--- config.mk ---
export PLATFORM = ihp-sg13g2
export DESIGN_NAME = cue_aim_controller_flat
export DESIGN_NICKNAME = d
export VERILOG_FILES = /design/src/rtl/cue_aim_controller_pkg.sv /design/src/rtl/cue_aim_controller_if.sv /design/src/rtl/cue_aim_controller_aim_vector_lut.sv /design/src/rtl/cue_aim_controller.sv /design/src/flat_wrapper.sv
export SDC_FILE = /design/constraint.sdc
export NUM_CORES = 1
export LEC_CHECK = 0
export CAP_MARGIN = 20
export CORE_MARGIN = 24
export CORE_UTILIZATION = 48
export DETAILED_ROUTE_END_ITERATION = 16
export DONT_BUFFER_PORTS = 1
export SLEW_MARGIN = 40
export SYNTH_ARGS = -nofsm -noshare
export SYNTH_HDL_FRONTEND = slang
export SYNTH_HIERARCHICAL = 1
export SYNTH_SLANG_ARGS = --single-unit
export TNS_END_PERCENT = 100
--- constraint.sdc ---
create_clock -name clk -period 6.35 [get_ports clk]
set_input_delay 0.635 -clock clk [delete_from_list [all_inputs] [get_ports clk]]
set_output_delay 0.635 -clock clk [all_outputs]
set_load 0.02 [all_outputs]
--- src/rtl/cue_aim_controller_pkg.sv ---
// Shared types and constants for the cue aim controller: FSM states, quarter-sine table,
// power limits and the direction-times-power scaling helper.
package billiard_aim_pkg;

   localparam int unsigned ANGLE_W = 6;
   localparam int unsigned DIR_W   = 6;
   localparam int unsigned POWER_W = 4;
   localparam int unsigned COORD_W = 11;

   localparam logic [POWER_W-1:0] POWER_MIN = 4'd1;
   localparam logic [POWER_W-1:0] POWER_MAX = 4'd8;

   // Quarter-wave sine, amplitude 31, indexed 0..16 (0 to 90 degrees).
   localparam logic [4:0] SIN_LUT [17] = '{
      5'd0,  5'd3,  5'd6,  5'd9,  5'd12, 5'd15, 5'd17, 5'd20, 5'd22,
      5'd24, 5'd26, 5'd27, 5'd29, 5'd30, 5'd30, 5'd31, 5'd31
   };

   typedef enum logic [1:0] {
      AIM,
      CHARGE,
      WAIT_STOP
   } aim_state_t;

   // Signed direction component times unsigned power; result fits +/-248.
   function automatic logic signed [COORD_W-1:0] scale_dir(
      input logic signed [DIR_W-1:0] dir,
      input logic [POWER_W-1:0]      pwr
   );
      logic signed [COORD_W-1:0] dir_ext;
      logic signed [COORD_W-1:0] pwr_ext;
      dir_ext = {{(COORD_W - DIR_W){dir[DIR_W-1]}}, dir};
      pwr_ext = signed'({{(COORD_W - POWER_W){1'b0}}, pwr});
      return dir_ext * pwr_ext;
   endfunction

endpackage

--- src/rtl/cue_aim_controller_if.sv ---
// Bundle of the per-frame key/ball inputs and the aim line / shot outputs of the controller.
interface cue_aim_controller_if;
   import billiard_aim_pkg::*;

   logic                      startOfFrame;
   logic                      leftKey;
   logic                      rightKey;
   logic                      shootKey;
   logic                      ballsMoving;
   logic signed [COORD_W-1:0] cueBallTopLeftX;
   logic signed [COORD_W-1:0] cueBallTopLeftY;

   logic signed [COORD_W-1:0] lineTopLeftPosX;
   logic signed [COORD_W-1:0] lineTopLeftPosY;
   logic signed [COORD_W-1:0] velocityX;
   logic signed [COORD_W-1:0] velocityY;
   logic                      lineEnable;
   logic                      shotValid;
   logic signed [COORD_W-1:0] shotVelocityX;
   logic signed [COORD_W-1:0] shotVelocityY;

   // Source side: keyboard decoder, ball physics status, and the consumers of the outputs.
   modport master (
      output startOfFrame, leftKey, rightKey, shootKey, ballsMoving,
      output cueBallTopLeftX, cueBallTopLeftY,
      input  lineTopLeftPosX, lineTopLeftPosY, velocityX, velocityY, lineEnable,
      input  shotValid, shotVelocityX, shotVelocityY
   );

   modport slave (
      input  startOfFrame, leftKey, rightKey, shootKey, ballsMoving,
      input  cueBallTopLeftX, cueBallTopLeftY,
      output lineTopLeftPosX, lineTopLeftPosY, velocityX, velocityY, lineEnable,
      output shotValid, shotVelocityX, shotVelocityY
   );

endinterface

--- src/rtl/cue_aim_controller_aim_vector_lut.sv ---
// Combinational angle-to-direction lookup: 64 steps per turn, 0 = right, 16 = up (Y down).
module aim_vector_lut
   import billiard_aim_pkg::*;
(
   input  logic [ANGLE_W-1:0]      angle_i,
   output logic signed [DIR_W-1:0] dir_x_o,
   output logic signed [DIR_W-1:0] dir_y_o
);

   logic [1:0]              quad;
   logic [3:0]              step;
   logic [4:0]              idx_k;
   logic [4:0]              idx_c;
   logic signed [DIR_W-1:0] s_k;
   logic signed [DIR_W-1:0] s_c;

   assign quad  = angle_i[5:4];
   assign step  = angle_i[3:0];
   assign idx_k = {1'b0, step};
   assign idx_c = 5'd16 - idx_k;
   assign s_k   = signed'({1'b0, SIN_LUT[idx_k]});
   assign s_c   = signed'({1'b0, SIN_LUT[idx_c]});

   always_comb begin
      dir_x_o = '0;
      dir_y_o = '0;
      unique case (quad)
         2'd0: begin
            dir_x_o = s_c;
            dir_y_o = -s_k;
         end
         2'd1: begin
            dir_x_o = -s_k;
            dir_y_o = -s_c;
         end
         2'd2: begin
            dir_x_o = -s_c;
            dir_y_o = s_k;
         end
         2'd3: begin
            dir_x_o = s_k;
            dir_y_o = s_c;
         end
         default: begin
            dir_x_o = '0;
            dir_y_o = '0;
         end
      endcase
   end

endmodule

--- src/rtl/cue_aim_controller.sv ---
// Cue aim FSM: rotates the aim angle, charges shot power, fires a one-cycle shot and waits for
// the table to settle. All decisions happen on startOfFrame; the line outputs follow one cycle later.
module cue_aim_controller
   import billiard_aim_pkg::*;
#(
   parameter int unsigned ROTATE_DIV = 4,
   parameter int unsigned CHARGE_DIV = 8,
   parameter int unsigned MIN_WAIT   = 30
) (
   input logic                 clk,
   input logic                 resetN,
   cue_aim_controller_if.slave aim_if
);

   localparam int unsigned CntMaxA = (ROTATE_DIV > CHARGE_DIV) ? ROTATE_DIV : CHARGE_DIV;
   localparam int unsigned CntMax  = (CntMaxA > MIN_WAIT) ? CntMaxA : MIN_WAIT;
   localparam int unsigned CntW    = $clog2(CntMax + 1);

   localparam logic [CntW-1:0] RotLast = CntW'(ROTATE_DIV - 1);
   localparam logic [CntW-1:0] ChgLast = CntW'(CHARGE_DIV - 1);
   localparam logic [CntW-1:0] WaitMax = CntW'(MIN_WAIT);

   aim_state_t                state_q;
   logic [ANGLE_W-1:0]        angle_q;
   logic [POWER_W-1:0]        power_q;
   logic [CntW-1:0]           frame_cnt_q;
   logic                      shoot_prev_q;
   logic                      sof_d1_q;
   logic signed [COORD_W-1:0] cue_x_q;
   logic signed [COORD_W-1:0] cue_y_q;
   logic                      shot_valid_q;
   logic signed [COORD_W-1:0] shot_vel_x_q;
   logic signed [COORD_W-1:0] shot_vel_y_q;

   logic signed [COORD_W-1:0] line_x_q;
   logic signed [COORD_W-1:0] line_y_q;
   logic signed [COORD_W-1:0] vel_x_q;
   logic signed [COORD_W-1:0] vel_y_q;
   logic                      line_en_q;

   logic signed [DIR_W-1:0]   dir_x;
   logic signed [DIR_W-1:0]   dir_y;
   logic signed [COORD_W-1:0] vel_x;
   logic signed [COORD_W-1:0] vel_y;
   logic                      shoot_rise;
   logic                      rotating;

   aim_vector_lut u_lut (
      .angle_i (angle_q),
      .dir_x_o (dir_x),
      .dir_y_o (dir_y)
   );

   assign vel_x      = scale_dir(dir_x, power_q);
   assign vel_y      = scale_dir(dir_y, power_q);
   assign shoot_rise = aim_if.shootKey && !shoot_prev_q;
   assign rotating   = aim_if.leftKey ^ aim_if.rightKey;

   always_ff @(posedge clk or negedge resetN) begin
      if (!resetN) begin
         state_q      <= AIM;
         angle_q      <= '0;
         power_q      <= POWER_MIN;
         frame_cnt_q  <= '0;
         shoot_prev_q <= 1'b1;
         sof_d1_q     <= 1'b0;
         cue_x_q      <= '0;
         cue_y_q      <= '0;
         shot_valid_q <= 1'b0;
         shot_vel_x_q <= '0;
         shot_vel_y_q <= '0;
      end else begin
         shot_valid_q <= 1'b0;
         sof_d1_q     <= aim_if.startOfFrame;
         if (aim_if.startOfFrame) begin
            shoot_prev_q <= aim_if.shootKey;
            cue_x_q      <= aim_if.cueBallTopLeftX;
            cue_y_q      <= aim_if.cueBallTopLeftY;
            unique case (state_q)
               AIM: begin
                  if (shoot_rise) begin
                     state_q     <= CHARGE;
                     frame_cnt_q <= '0;
                  end else if (rotating) begin
                     if (frame_cnt_q == RotLast) begin
                        frame_cnt_q <= '0;
                        angle_q     <= aim_if.leftKey ? angle_q + 6'd1 : angle_q - 6'd1;
                     end else begin
                        frame_cnt_q <= frame_cnt_q + 1'b1;
                     end
                  end else begin
                     // Releasing (or pressing both) restarts the rotate delay.
                     frame_cnt_q <= '0;
                  end
               end
               CHARGE: begin
                  if (aim_if.shootKey) begin
                     if (frame_cnt_q == ChgLast) begin
                        frame_cnt_q <= '0;
                        if (power_q != POWER_MAX) begin
                           power_q <= power_q + 1'b1;
                        end
                     end else begin
                        frame_cnt_q <= frame_cnt_q + 1'b1;
                     end
                  end else begin
                     shot_valid_q <= 1'b1;
                     shot_vel_x_q <= vel_x >>> 2;
                     shot_vel_y_q <= vel_y >>> 2;
                     power_q      <= POWER_MIN;
                     frame_cnt_q  <= '0;
                     state_q      <= WAIT_STOP;
                  end
               end
               WAIT_STOP: begin
                  if (frame_cnt_q == WaitMax) begin
                     if (!aim_if.ballsMoving) begin
                        state_q     <= AIM;
                        frame_cnt_q <= '0;
                     end
                  end else begin
                     frame_cnt_q <= frame_cnt_q + 1'b1;
                  end
               end
               default: begin
                  state_q     <= AIM;
                  frame_cnt_q <= '0;
               end
            endcase
         end
      end
   end

   // Line outputs load one cycle after SOF so they reflect the just-updated angle/power/state.
   always_ff @(posedge clk or negedge resetN) begin
      if (!resetN) begin
         line_x_q  <= '0;
         line_y_q  <= '0;
         vel_x_q   <= '0;
         vel_y_q   <= '0;
         line_en_q <= 1'b0;
      end else if (sof_d1_q) begin
         line_x_q  <= cue_x_q;
         line_y_q  <= cue_y_q;
         vel_x_q   <= vel_x;
         vel_y_q   <= vel_y;
         line_en_q <= (state_q != WAIT_STOP);
      end
   end

   assign aim_if.lineTopLeftPosX = line_x_q;
   assign aim_if.lineTopLeftPosY = line_y_q;
   assign aim_if.velocityX       = vel_x_q;
   assign aim_if.velocityY       = vel_y_q;
   assign aim_if.lineEnable      = line_en_q;
   assign aim_if.shotValid       = shot_valid_q;
   assign aim_if.shotVelocityX   = shot_vel_x_q;
   assign aim_if.shotVelocityY   = shot_vel_y_q;

   a_shot_single: assert property (@(posedge clk) disable iff (!resetN)
      shot_valid_q |=> !shot_valid_q);

   a_power_range: assert property (@(posedge clk) disable iff (!resetN)
      (power_q >= POWER_MIN) && (power_q <= POWER_MAX));

endmodule
--- src/flat_wrapper.sv ---
// flat-port wrapper written by rule: the top's interface ports become plain ports
module cue_aim_controller_flat import billiard_aim_pkg::*;
#(
   parameter int unsigned ROTATE_DIV = 4,
   parameter int unsigned CHARGE_DIV = 8,
   parameter int unsigned MIN_WAIT   = 30
)
  (clk, resetN, aim_if_startOfFrame, aim_if_leftKey, aim_if_rightKey, aim_if_shootKey, aim_if_ballsMoving, aim_if_cueBallTopLeftX, aim_if_cueBallTopLeftY, aim_if_lineTopLeftPosX, aim_if_lineTopLeftPosY, aim_if_velocityX, aim_if_velocityY, aim_if_lineEnable, aim_if_shotValid, aim_if_shotVelocityX, aim_if_shotVelocityY);
  cue_aim_controller_if aim_if_i ();
  input logic clk;
  input logic resetN;
  input wire logic [$bits(aim_if_i.startOfFrame)-1:0] aim_if_startOfFrame;
  input wire logic [$bits(aim_if_i.leftKey)-1:0] aim_if_leftKey;
  input wire logic [$bits(aim_if_i.rightKey)-1:0] aim_if_rightKey;
  input wire logic [$bits(aim_if_i.shootKey)-1:0] aim_if_shootKey;
  input wire logic [$bits(aim_if_i.ballsMoving)-1:0] aim_if_ballsMoving;
  input wire logic [$bits(aim_if_i.cueBallTopLeftX)-1:0] aim_if_cueBallTopLeftX;
  input wire logic [$bits(aim_if_i.cueBallTopLeftY)-1:0] aim_if_cueBallTopLeftY;
  output wire logic [$bits(aim_if_i.lineTopLeftPosX)-1:0] aim_if_lineTopLeftPosX;
  output wire logic [$bits(aim_if_i.lineTopLeftPosY)-1:0] aim_if_lineTopLeftPosY;
  output wire logic [$bits(aim_if_i.velocityX)-1:0] aim_if_velocityX;
  output wire logic [$bits(aim_if_i.velocityY)-1:0] aim_if_velocityY;
  output wire logic [$bits(aim_if_i.lineEnable)-1:0] aim_if_lineEnable;
  output wire logic [$bits(aim_if_i.shotValid)-1:0] aim_if_shotValid;
  output wire logic [$bits(aim_if_i.shotVelocityX)-1:0] aim_if_shotVelocityX;
  output wire logic [$bits(aim_if_i.shotVelocityY)-1:0] aim_if_shotVelocityY;
  assign aim_if_i.startOfFrame = aim_if_startOfFrame;
  assign aim_if_i.leftKey = aim_if_leftKey;
  assign aim_if_i.rightKey = aim_if_rightKey;
  assign aim_if_i.shootKey = aim_if_shootKey;
  assign aim_if_i.ballsMoving = aim_if_ballsMoving;
  assign aim_if_i.cueBallTopLeftX = aim_if_cueBallTopLeftX;
  assign aim_if_i.cueBallTopLeftY = aim_if_cueBallTopLeftY;
  assign aim_if_lineTopLeftPosX = aim_if_i.lineTopLeftPosX;
  assign aim_if_lineTopLeftPosY = aim_if_i.lineTopLeftPosY;
  assign aim_if_velocityX = aim_if_i.velocityX;
  assign aim_if_velocityY = aim_if_i.velocityY;
  assign aim_if_lineEnable = aim_if_i.lineEnable;
  assign aim_if_shotValid = aim_if_i.shotValid;
  assign aim_if_shotVelocityX = aim_if_i.shotVelocityX;
  assign aim_if_shotVelocityY = aim_if_i.shotVelocityY;
  cue_aim_controller #(.ROTATE_DIV(ROTATE_DIV), .CHARGE_DIV(CHARGE_DIV), .MIN_WAIT(MIN_WAIT)) u_core (.clk(clk), .resetN(resetN), .aim_if(aim_if_i));
endmodule
# Yosys cells after proc, flatten, opt, wreduce, memory -nomap -nowiden

Memory sizes are Yosys's and may differ from the RTL's.
Cells that the tools add are included.

$add $sub $neg: 7
Multiply operators: 2
Div/mod/pow operators: 0
$lt $le $gt $ge: 2
Equality and inequality tests: 17
Shift operators: 0
Mux-type cells: 26
Bitwise gates (word level): 5
Reduce and logical (&&, ||, !) cells: 9

Operators with widths:

| operator                                         | count |
|---|---|
| 2-to-1 mux 5 bit                                 | 11 |
| case mux 6 bit (4 select lines)                  | 2 |
| multiplier 6 x 5 -> 11 bit                       | 2 |
| case mux 5 bit (3 select lines)                  | 1 |
| >= comparator 6 bit, second input constant       | 2 |
| 2-to-1 mux 4 bit                                 | 3 |
| negator 5 -> 6 bit                               | 2 |
| AND reduction 5 bit                              | 2 |
| 2-to-1 mux 2 bit                                 | 4 |
| != test 2 x 1 -> 1 bit, second input constant    | 4 |
| adder 6 x 1 -> 6 bit, second input constant      | 1 |
| == test 2 bit, second input constant             | 3 |
| 2-to-1 mux 6 bit                                 | 1 |
| != test 2 bit, second input constant             | 3 |
| NOT 4 -> 6 bit                                   | 1 |
| NOT 5 -> 6 bit                                   | 1 |
| case mux 2 bit (3 select lines)                  | 1 |
| subtractor 6 x 1 -> 6 bit, second input constant | 1 |
| adder 5 x 1 -> 5 bit, second input constant      | 1 |
| == test 5 x 2 -> 1 bit, second input constant    | 1 |
| == test 5 x 3 -> 1 bit, second input constant    | 1 |
| == test 5 bit, second input constant             | 1 |
| subtractor 5 x 4 -> 5 bit, first input constant  | 1 |
| adder 4 x 1 -> 4 bit, second input constant      | 1 |
| other kinds (12)                                 | 17 |

Register bits after elaboration: 105
Latch bits: 0
Memory bits (writable): 0
Memory bits (read-only): 320
Input bits: 29
Word-level logic and storage cells: 86
Memories: 2

Memory list:

| name            | words | bits a word | rd ports | clocked after Yosys merged registers in | write ports | line                                    | source |
|---|---|---|---|---|---|---|---|
| (no name shown) | 32    | 5           | 1        | 0                                       | 0           | cue_aim_controller_aim_vector_lut.sv:22 | `assign s_c = signed'({1'b0, SIN_LUT[idx_c]});` |
| (no name shown) | 32    | 5           | 1        | 0                                       | 0           | cue_aim_controller_aim_vector_lut.sv:21 | `assign s_k = signed'({1'b0, SIN_LUT[idx_k]});` |

# Logic depth before layout (Yosys ltp)

Gate-level depths: netlist (run 1).

Word-level depth: 8
Gate-level depth with buffers: 19
Depth with buffers taken out: 15

# Modules after synthesis

Netlist (run 1), hierarchy kept.

By module, submodules not included:

| module             | times used | cells each | area each (sq um) | sequential area each (sq um) |
|---|---|---|---|---|
| cue_aim_controller | 1          | 729        | 11620.4           | 4947.9 |
| aim_vector_lut     | 1          | 168        | 1757.9            | 0.0 |

# Worst setup path after synthesis (run 1)

No wires, ideal clock.

Path type: register to register
From: register u_core.angle_q[1]
To: register u_core.shot_vel_x_q[6] (netlist: u_core/aim_if.shotVelocityX[6])
Arrival: 2.392 ns
Setup slack: 3.831 ns
Stages on the path, launching flop included: 18
Cell sequence: dfrbpq_1 -> buf_16 -> buf_8 -> xor2_1 -> a21oi_1 -> nor2_1 -> nor4_1 -> buf_8 -> nand3b_1 -> o21ai_1 -> a221oi_1 -> a21o_1 -> nand3b_1 -> a221oi_1 -> o21ai_1 -> a221oi_1 -> nand3b_1 -> nand3_1

Cells in the longest elaborated chain, start to end: 8

Ends and longest elaborated chain:

| item                                                | line                                    | source |
|---|---|---|
| from (decl)                                         | cue_aim_controller.sv:24                | `logic [ANGLE_W-1:0] angle_q;` |
| from (signal assigned)                              | cue_aim_controller.sv:87                | `angle_q <= aim_if.leftKey ? angle_q + 6'd1 : angle_q - 6'd1;` |
| subtractor 5 x 4 -> 5 bit                           | cue_aim_controller_aim_vector_lut.sv:20 | `assign idx_c = 5'd16 - idx_k;` |
| NOT 5 -> 6 bit (implied by the code)                | cue_aim_controller_aim_vector_lut.sv:22 |  |
| memory (32 x 5 bit)                                 | n/a                                     |  |
| 2-to-1 mux 5 bit (implied by the code) (2 in a row) | cue_aim_controller_aim_vector_lut.sv:22 |  |
| negator 5 -> 6 bit                                  | cue_aim_controller_aim_vector_lut.sv:37 | `dir_x_o = -s_c;` |
| case mux 6 bit (4 select lines) *                   | cue_aim_controller_aim_vector_lut.sv:27 | `unique case (quad)` |
| via u_core.dir_x[0]                                 | cue_aim_controller.sv:41                | `logic signed [DIR_W-1:0] dir_x;` |
| multiplier 6 x 5 -> 11 bit *                        | cue_aim_controller_pkg.sv:34            | `return dir_ext * pwr_ext;` |
| to (signal assigned)                                | cue_aim_controller.sv:108               | `shot_vel_x_q <= vel_x >>> 2;` |
| to (decl)                                           | cue_aim_controller.sv:32                | `logic signed [COORD_W-1:0] shot_vel_x_q;` |

The timed path passes the listed nets; every way through them passes the cells marked *. The select of a mux whose other input is x is not followed.
A chain may end at the register's enable or synchronous reset.

# Worst setup path after layout (run 1)

From: register u_core.angle_q[4]
To: register u_core.shot_vel_x_q[6] (netlist: u_core/aim_if.shotVelocityX[6])

Cells in the longest elaborated chain, start to end: 3

Ends and longest elaborated chain:

| item                                  | line |
|---|---|
| == test 2 bit (tied with other cells) | cue_aim_controller_aim_vector_lut.sv:27 |
| case mux 6 bit (4 select lines) *     | cue_aim_controller_aim_vector_lut.sv:27 |
| via u_core.dir_x[3]                   | cue_aim_controller.sv:41 |
| multiplier 6 x 5 -> 11 bit *          | cue_aim_controller_pkg.sv:34 |

The timed path passes the listed nets; every way through them passes the cells marked *.

==> results_dict.tcl, run 1 <==
set metrics [dict create \
    status "finished with violations" \
    violations "fanout limit" \
    syn_avg_cell_area_um2 14.92 \
    post-cts-setup-buffers 0 \
    grt_pass1_vias 6246 \
    fillCellCount 1572 \
    crit_top_cell "buf_1" \
    synth_seq_cells 101 \
    fp.dieArea_um2 46210 \
    numClockSinks 101 \
    core_um2 27070 \
    drive_above_1_share_pct 3.478 \
    critical_path.cell_chain "buf_1, buf_1, buf_1, buf_1, nand2b_1, and2_1, o21ai_1, a221oi_1, buf_1, nand2_1, xnor2_1, o21ai_1, nand4_1, a221oi_1, o21ai_1, a221oi_1, nand3b_1, nand3_1" \
    post-route-min-period_ns 3.511 \
    cts.repair.resized 0 \
    drcViolationCount 0 \
    end_kind "flip-flop" \
    critPathRequiredTime_ns 6.53 \
    rsz0062_at_grt "no" \
    syn-cell-area_um2 13380 \
    wl_per_cell_um 26.87 \
    place_hpwl_um 18880 \
    synth_cell_type_count 39 \
    vias 6146 \
    numPortBuffers 0 \
    hold_path.class "flip-flop to flip-flop" \
    antenna_found_initial 0 \
    drv_fanout 1 \
    crit_slowest_cell "a221oi_1" \
    ant_nets 0 \
    diodes 0 \
    multi_input_area_um2 7218 \
    die_h_um 215.0 \
    rows 43 \
    worst_pin_slew_ns 0.5992 \
    htreeDepth 4 \
    drtIter0Drc 322 \
    setup_viol_count_final 0 \
    grt_start_max_net_pins 102 \
    hold_buffers 0 \
    clk_latency_ns 0.30 \
    synth_nets 926 \
    nNetsFinal 940 \
    clockBufferDepth 2 \
    ios 97 \
    ys_seq_area_share_pct 36.98 \
    path_class "flip-flop to flip-flop" \
    area_growth_pct 2.373 \
    first_pass_iters 4 \
    synth_cells 897 \
    yosysWarningCount 5 \
    max_stage_delay_ns 0.39 \
    grt_usage_pct 7.174 \
    max_cap_viol_count 0 \
    grt_pass1_wl_um 39300 \
    cts_buffers 17 \
    gp_congestion 0.4963 \
    grt-ovfl-total 0 \
    start_kind "flip-flop" \
    final-seq-area_um2 4948 \
    die_w_um 215.0 \
    fin_skew_ns 0.009811 \
    viasPerCell 6.680 \
    max_freq_mhz 284.8 \
    cts_tree "built" \
    slew_viol_final 0 \
    drt_wl_total_um 24720 \
    start_util_pct 49.42 \
    setup_tns_ns 0 \
    synth-main-ff-cell "dfrbpq_1" \
    timing.slew.headroom_pct 76.10 \
    arrival_ns 3.69 \
    critical_path.max_fanout 7 \
    cts-root-buf "buf_8" \
    fin_crit_sh_pct 55.29 \
    tap_cells 0 \
    finalHoldViolCount 0 \
    clk_pin_slew_ns 0.03 \
]
==> final timing paths <==
path,slack (ns),endpoint,cells after the start,startpoint
setup / recovery,2.84,u_core/aim_if.shotVelocityX[6],18,u_core/angle_q[4]
hold / removal,0.31,u_core/aim_if.lineTopLeftPosY[2],1,u_core/cue_y_q[2]
setup reg to reg,2.84,u_core/aim_if.shotVelocityX[6],18,u_core/angle_q[4]
hold reg to reg,0.31,u_core/aim_if.lineTopLeftPosY[2],1,u_core/cue_y_q[2]
max in group asynchronous,5.83,u_core/angle_q[3],0,resetN
min in group asynchronous,0.44,u_core/aim_if.shotVelocityY[3],0,resetN
==> through the flow <==
stage / hold slack (ns) / util [%] / instance area, um2 / instances / setup WS [ns]
after floorplan: 0.2832 / - / 13380 / 897 / 3.831
after global routing: 0.3196 / 50.59 / 13700 / 920 / 2.444
after detailed placement: 0.3051 / 47.60 / 12890 / 892 / 2.873
after global placement: 0.2944 / 47.60 / 12890 / 892 / 2.955
final: 0.3130 / 50.59 / 13700 / 920 / 2.839
after CTS: 0.3111 / 50.59 / 13700 / 920 / 2.857
==> Yosys cell counts (14+ instances only) <==
cell,instances,area share [%]
nand2b_1,15,1.0
nand3_1,33,2.2
buf_1,39,2.1
buf_2,14,0.95
o21ai_1,87,5.9
a21oi_1,57,3.9
and2_1,22,1.5
nand3b_1,17,1.6
mux2_1,67,9.1
xor2_1,19,2.1
nand2_1,94,5.1
xnor2_1,43,4.7
a21o_1,14,1.3
nor3_1,24,1.6
nor2b_1,19,1.3
a221oi_1,16,1.7
dfrbpq_1,101,37
inv_1,30,1.2
nand4_1,14,1.1
nor2_1,75,4.1
a22oi_1,30,2.4
==> state kept, by name, summed over array words and instances, names as in the netlist <==
register                       cells
u_core/angle_q                     6
u_core/cue_y_q                    11
u_core/aim_if.lineEnable           1
u_core/power_q                     4
u_core/frame_cnt_q                 5
u_core/aim_if.lineTopLeftPosY     11
u_core/aim_if.velocityY           10
u_core/aim_if.lineTopLeftPosX     11
u_core/aim_if.shotVelocityY        8
u_core/cue_x_q                    11
u_core/shoot_prev_q                1
u_core/aim_if.shotValid            1
u_core/aim_if.shotVelocityX        8
u_core/sof_d1_q                    1
u_core/state_q                     2
u_core/aim_if.velocityX           10
==> cell type report <==
cell class,instances,area share [%]
clock buffers,17,5.471
clock inverters,11,0.4371
inverters,33,1.351
multi-input cells,684,52.70
flip-flops and latches,101,36.12
repair buffers,74,3.921
==> routing by layer <==
layer,track usage [%],vias up,wire length (um)
Metal3,11.33,130,10940
Metal2,17.95,2814,12890
Metal4,0.1448,0,895
Metal5,0,-,0
Metal1,-,3202,-
==> cells in the final DEF (no fill, tap or decap), types with 5 or more instances in the layout <==
master | synthesis | final
dfrbpq_1 | 101 | 101
nand2_1 | 94 | 94
o21ai_1 | 87 | 87
nor2_1 | 75 | 75
buf_1 | 39 | 74
mux2_1 | 67 | 67
a21oi_1 | 57 | 57
xnor2_1 | 43 | 43
inv_1 | 30 | 41
nand3_1 | 33 | 33
a22oi_1 | 30 | 30
nor3_1 | 24 | 24
and2_1 | 22 | 22
nor2b_1 | 19 | 19
xor2_1 | 19 | 19
nand3b_1 | 17 | 17
buf_16 | 4 | 16
a221oi_1 | 16 | 16
nand2b_1 | 15 | 15
a21o_1 | 14 | 14
nand4_1 | 14 | 14
or2_1 | 11 | 11
and3_1 | 5 | 5
nor4_1 | 5 | 5
==> critical path, delay by kind of cell, from the launching register on <==
kind,cells,cell delay [ns]
compound gates,6,1.28
buf+inv,5,0.93
simple gates,6,0.76
flops,1,0.23
xor+xnor,1,0.19
==> kinds of logic (layout without fill, tap and decap cells) <==
logic type	after synthesis	in the layout	synth area share (%)
compound gates	207	207	15.59
xor+xnor	62	62	6.727
buf+inv	112	135	9.073
flops	101	101	36.98
mux	67	67	9.087
simple gates	348	348	22.54
Power of run 1 is not shown: default switching activity piles up to over one toggle a cycle in this logic, so the estimate is an artifact.
==> inputs of run 2 (changes only) <==
Clock period 6.35 ns to 3.44 ns, I/O delays scaled along.
==> results_dict.tcl, run 2 (synthesized netlist as in run 1, its figures left out) <==
set metrics [dict create \
    fin_crit_sh_pct 88.48 \
    viasPerCell 6.666 \
    critical_path.max_fanout 8 \
    core_um2 27070 \
    drv_fanout 1 \
    max_stage_delay_ns 0.32 \
    arrival_ns 3.21 \
    drive_above_1_share_pct 4.104 \
    grt-ovfl-total 0 \
    grt_pass1_wl_um 38210 \
    max_cap_viol_count 0 \
    drt_wl_total_um 24390 \
    diodes 0 \
    critPathRequiredTime_ns 3.60 \
    die_h_um 215.0 \
    fp.dieArea_um2 46210 \
    post-route-min-period_ns 3.044 \
    place_area_um2 12940 \
    final_common_cell "dfrbpq_1" \
    gp_congestion 0.5007 \
    start_util_pct 49.42 \
    fin_skew_ns 0.008591 \
    grt_pass1_vias 6139 \
    drtIter0Drc 347 \
    critical_path.cell_chain "buf_1, buf_2, or2_1, nand3_1, nand3_1, nand2b_1, o21ai_1, buf_1, and2_2, o21ai_1, a221oi_1, a21o_1, nand3b_1, a221oi_1, o21ai_1, a221oi_1, nand3b_1, nand3_1" \
    stdcell_area_um2 13760 \
    htreeDepth 4 \
    setup_tns_ns 0 \
    post-cts-setup-buffers 0 \
    die_w_um 215.0 \
    grt_start_max_net_pins 102 \
    cts-root-buf "buf_8" \
    antenna_found_initial 0 \
    crit_slowest_cell "a221oi_1" \
    numClockSinks 101 \
    clockBufferDepth 2 \
    ant_nets 0 \
    violations "fanout limit" \
    hold_path.class "input pin to flip-flop" \
    rows 43 \
    tap_cells 0 \
    slew_viol_final 0 \
    numPortBuffers 0 \
    status "finished with violations" \
    layout_common_cells "dfrbpq_1 (101), nand2_1 (94), o21ai_1 (87)" \
    wl_per_cell_um 26.34 \
    finalHoldViolCount 0 \
    cts_buffers 17 \
    worst_pin_slew_ns 0.5831 \
    rsz0062_at_grt "no" \
    end_kind "flip-flop" \
    setup_viol_count_final 0 \
    max_freq_mhz 328.5 \
    drcViolationCount 0 \
    timing.slew.headroom_pct 76.74 \
    first_pass_iters 4 \
    grt_usage_pct 6.958 \
    clk_latency_ns 0.30 \
    cts_tree "built" \
    crit_family "compound AO/OA/AOI/OAI gates" \
    area_growth_pct 2.848 \
    start_kind "flip-flop" \
    ios 97 \
    path_class "flip-flop to flip-flop" \
    clk_pin_slew_ns 0.03 \
    cp.buffers_inverters 3 \
    fillCellCount 1531 \
    vias 6173 \
    place_hpwl_um 18800 \
    nNetsFinal 946 \
]
[run 2: path summary, 6_finish.rpt]
| kind | startpoint | to | cells past startpoint | slack (ns) |
|---|---|---|---|---|
| max | u_core/angle_q[1] | u_core/aim_if.shotVelocityX[6] | 18 | 0.40 |
| max in group asynchronous | resetN | u_core/aim_if.lineTopLeftPosX[8] | 0 | 3.22 |
| min | aim_if_startOfFrame | u_core/sof_d1_q | 0 | 0.09 |
| min reg2reg | u_core/shoot_prev_q | u_core/state_q[0] | 2 | 0.31 |
| min in group asynchronous | resetN | u_core/aim_if.shotVelocityY[3] | 0 | 0.16 |
| max reg2reg | u_core/angle_q[1] | u_core/aim_if.shotVelocityX[6] | 18 | 0.40 |
[run 2: layer usage]
layer   vias up  global-route usage [%]  wire (um)
Metal3       95                   11.38      11170
Metal2     2857                   17.05      12770
Metal4        0                       0        452
Metal5        -                       0          0
Metal1     3221                       -          -
[run 2: per-stage QoR]
step,setup WS [ns],hold slack (ns),util [%],std cells
2_1_floorplan,0.9214,0.2832,-,897
3_3_place_gp,0.5512,0.2965,47.80,898
3_5_place_dp,0.3688,0.3006,47.80,898
4_1_cts,0.3806,0.08535,50.79,926
5_1_grt,0.06391,0.07137,50.83,926
6_report,0.3962,0.08721,50.83,926
[run 2: final cells by class]
| cell class | count | area, um2 | share of cell area, % |
|---|---|---|---|
| Clock buffer | 17 | 749.3 | 5.446 |
| Clock inverter | 11 | 59.88 | 0.4351 |
| Inverter | 33 | 185.1 | 1.345 |
| Multi-Input combinational cell | 684 | 7229 | 52.53 |
| Sequential cell | 101 | 4948 | 35.96 |
| Timing Repair Buffer | 80 | 589.7 | 4.285 |
[run 2: timing repair]
item | 4_1_cts | 5_1_grt
endpoints found under the setup margin | 0 | 1
resized for setup | 0 | 1
hold buffers | 0 | 0
Power of run 2 is left out for the same reason.
==> inputs of run 3 (changes only) <==
Settings changed: SETUP_SLACK_MARGIN set to 0.4.
==> results_dict.tcl, run 3 (synthesized netlist as in run 1, its figures left out) <==
set metrics [dict create \
    cts_tree "built" \
    grt_start_max_net_pins 102 \
    wl_per_cell_um 26.01 \
    numPortBuffers 0 \
    status "finished with violations" \
    diodes 0 \
    cp.buffers_inverters 4 \
    crit_family "compound AO/OA/AOI/OAI gates" \
    setup_tns_ns 0 \
    crit_slowest_cell "a221oi_1" \
    max_freq_mhz 349.6 \
    drt_wl_total_um 24630 \
    die_h_um 215.0 \
    first_pass_iters 4 \
    htreeDepth 4 \
    drv_fanout 1 \
    clk_latency_ns 0.30 \
    critical_path.max_fanout 8 \
    drcViolationCount 0 \
    finalHoldViolCount 0 \
    hold_path.class "input pin to flip-flop" \
    final_common_cell "dfrbpq_1" \
    start_util_pct 49.42 \
    ios 97 \
    critical_path.cell_chain "buf_4, buf_2, and2_1, mux2_1, a221oi_1, a21o_1, buf_2, nor2b_1, a221oi_1, buf_2, o21ai_1, a21o_2, nand4_1, a221oi_1, o21ai_1, a221oi_1, nand3b_1, nand3_1" \
    layout_common_cells "dfrbpq_1 (100), nand2_1 (94), o21ai_1 (87)" \
    stdcell_area_um2 13970 \
    wl_metal2_um 12930 \
    violations "fanout limit" \
    viasPerCell 6.644 \
    area_growth_pct 4.380 \
    fp.dieArea_um2 46210 \
    post-route-min-period_ns 2.861 \
    gp_congestion 0.5007 \
    grt_pass1_vias 6138 \
    worst_pin_slew_ns 0.5779 \
    die_w_um 215.0 \
    grt_usage_pct 6.958 \
    clk_pin_slew_ns 0.03 \
    grt-ovfl-total 0 \
    drtIter0Drc 357 \
    rsz0062_at_grt "no" \
    fin_skew_ns 0.007703 \
    timing.slew.headroom_pct 76.95 \
    core_um2 27070 \
    tap_cells 0 \
    max_cap_viol_count 0 \
    nNetsFinal 967 \
    vias 6292 \
    top_layer "Metal5" \
    max_stage_delay_ns 0.24 \
    cts-root-buf "buf_8" \
    wl_metal3_um 11240 \
    setup_viol_count_final 0 \
    place_area_um2 12940 \
    utilization_pct 51.59 \
    crit_top_cell "a221oi_1" \
    start_kind "flip-flop" \
    clockBufferDepth 2 \
    arrival_ns 3.03 \
    antenna_found_initial 0 \
    end_kind "flip-flop" \
    critPathRequiredTime_ns 3.61 \
    numClockSinks 101 \
    path_class "flip-flop to flip-flop" \
    grt_pass1_wl_um 38210 \
    rows 43 \
    cts_buffers 17 \
    fin_crit_sh_pct 83.15 \
    slew_viol_final 0 \
    drive_above_1_share_pct 6.125 \
    place_hpwl_um 18800 \
    ant_nets 0 \
    dr_wl_metal4_um 442 \
]
-- run 3: cell count changes in the layout (fill, tap and decap cells not counted), sizes merged --
cell,delta
buf,+21
-- run 3: area by class of cell --
type	instances	area (um2)
timing repair buffer	101	776.6
sequential	101	4950
inverter	33	185.1
clock inverter	11	59.88
fill	1521	13110
clock buffer	17	749.3
multi-input combinational	684	7245
-- run 3: final timing paths --
| check | depth (start not counted) | slack [ns] | startpoint | endpoint |
|---|---|---|---|---|
| min in group asynchronous | 0 | 0.15 | resetN | u_core/aim_if.shotVelocityY[3] |
| max in group asynchronous | 0 | 3.23 | resetN | u_core/aim_if.lineTopLeftPosX[8] |
| max | 18 | 0.58 | u_core/angle_q[1] | u_core/aim_if.shotVelocityX[6] |
| max reg2reg | 18 | 0.58 | u_core/angle_q[1] | u_core/aim_if.shotVelocityX[6] |
| min reg2reg | 2 | 0.31 | u_core/shoot_prev_q | u_core/state_q[0] |
| min | 0 | 0.08 | aim_if_startOfFrame | u_core/sof_d1_q |
-- run 3: metal layers --
layer,up-vias,global-route usage [%]
Metal1,3258,-
Metal2,2921,17.05
Metal3,109,11.38
Metal4,4,0
Metal5,-,0
-- run 3: what timing repair did --
action,CTS,global route
setup buffers,0,21
endpoints found under the setup margin,1,16
pin swaps,0,8
hold buffers,0,0
resized for setup,1,15
-- run 3: stage by stage --
step / worst slack (ns) / hold WS, ns / instances
2_1_floorplan: 0.9214 / 0.2832 / 897
3_3_place_gp: 0.5512 / 0.2965 / 898
3_5_place_dp: 0.3688 / 0.3006 / 898
4_1_cts: 0.4532 / 0.08535 / 926
5_1_grt: 0.3741 / 0.07137 / 947
6_report: 0.5795 / 0.08397 / 947
-- run 3: worst register-to-register path: stages (launching register included) --
cell	delay [ns]
dfrbpq_2	0.21
buf_4	0.11
buf_2	0.12
and2_1	0.13
mux2_1	0.13
a221oi_1	0.14
a21o_1	0.21
buf_2	0.16
nor2b_1	0.14
a221oi_1	0.09
buf_2	0.11
o21ai_1	0.12
a21o_2	0.16
nand4_1	0.13
a221oi_1	0.22
o21ai_1	0.11
a221oi_1	0.24
nand3b_1	0.14
nand3_1	0.08
Power of run 3 is left out for the same reason.
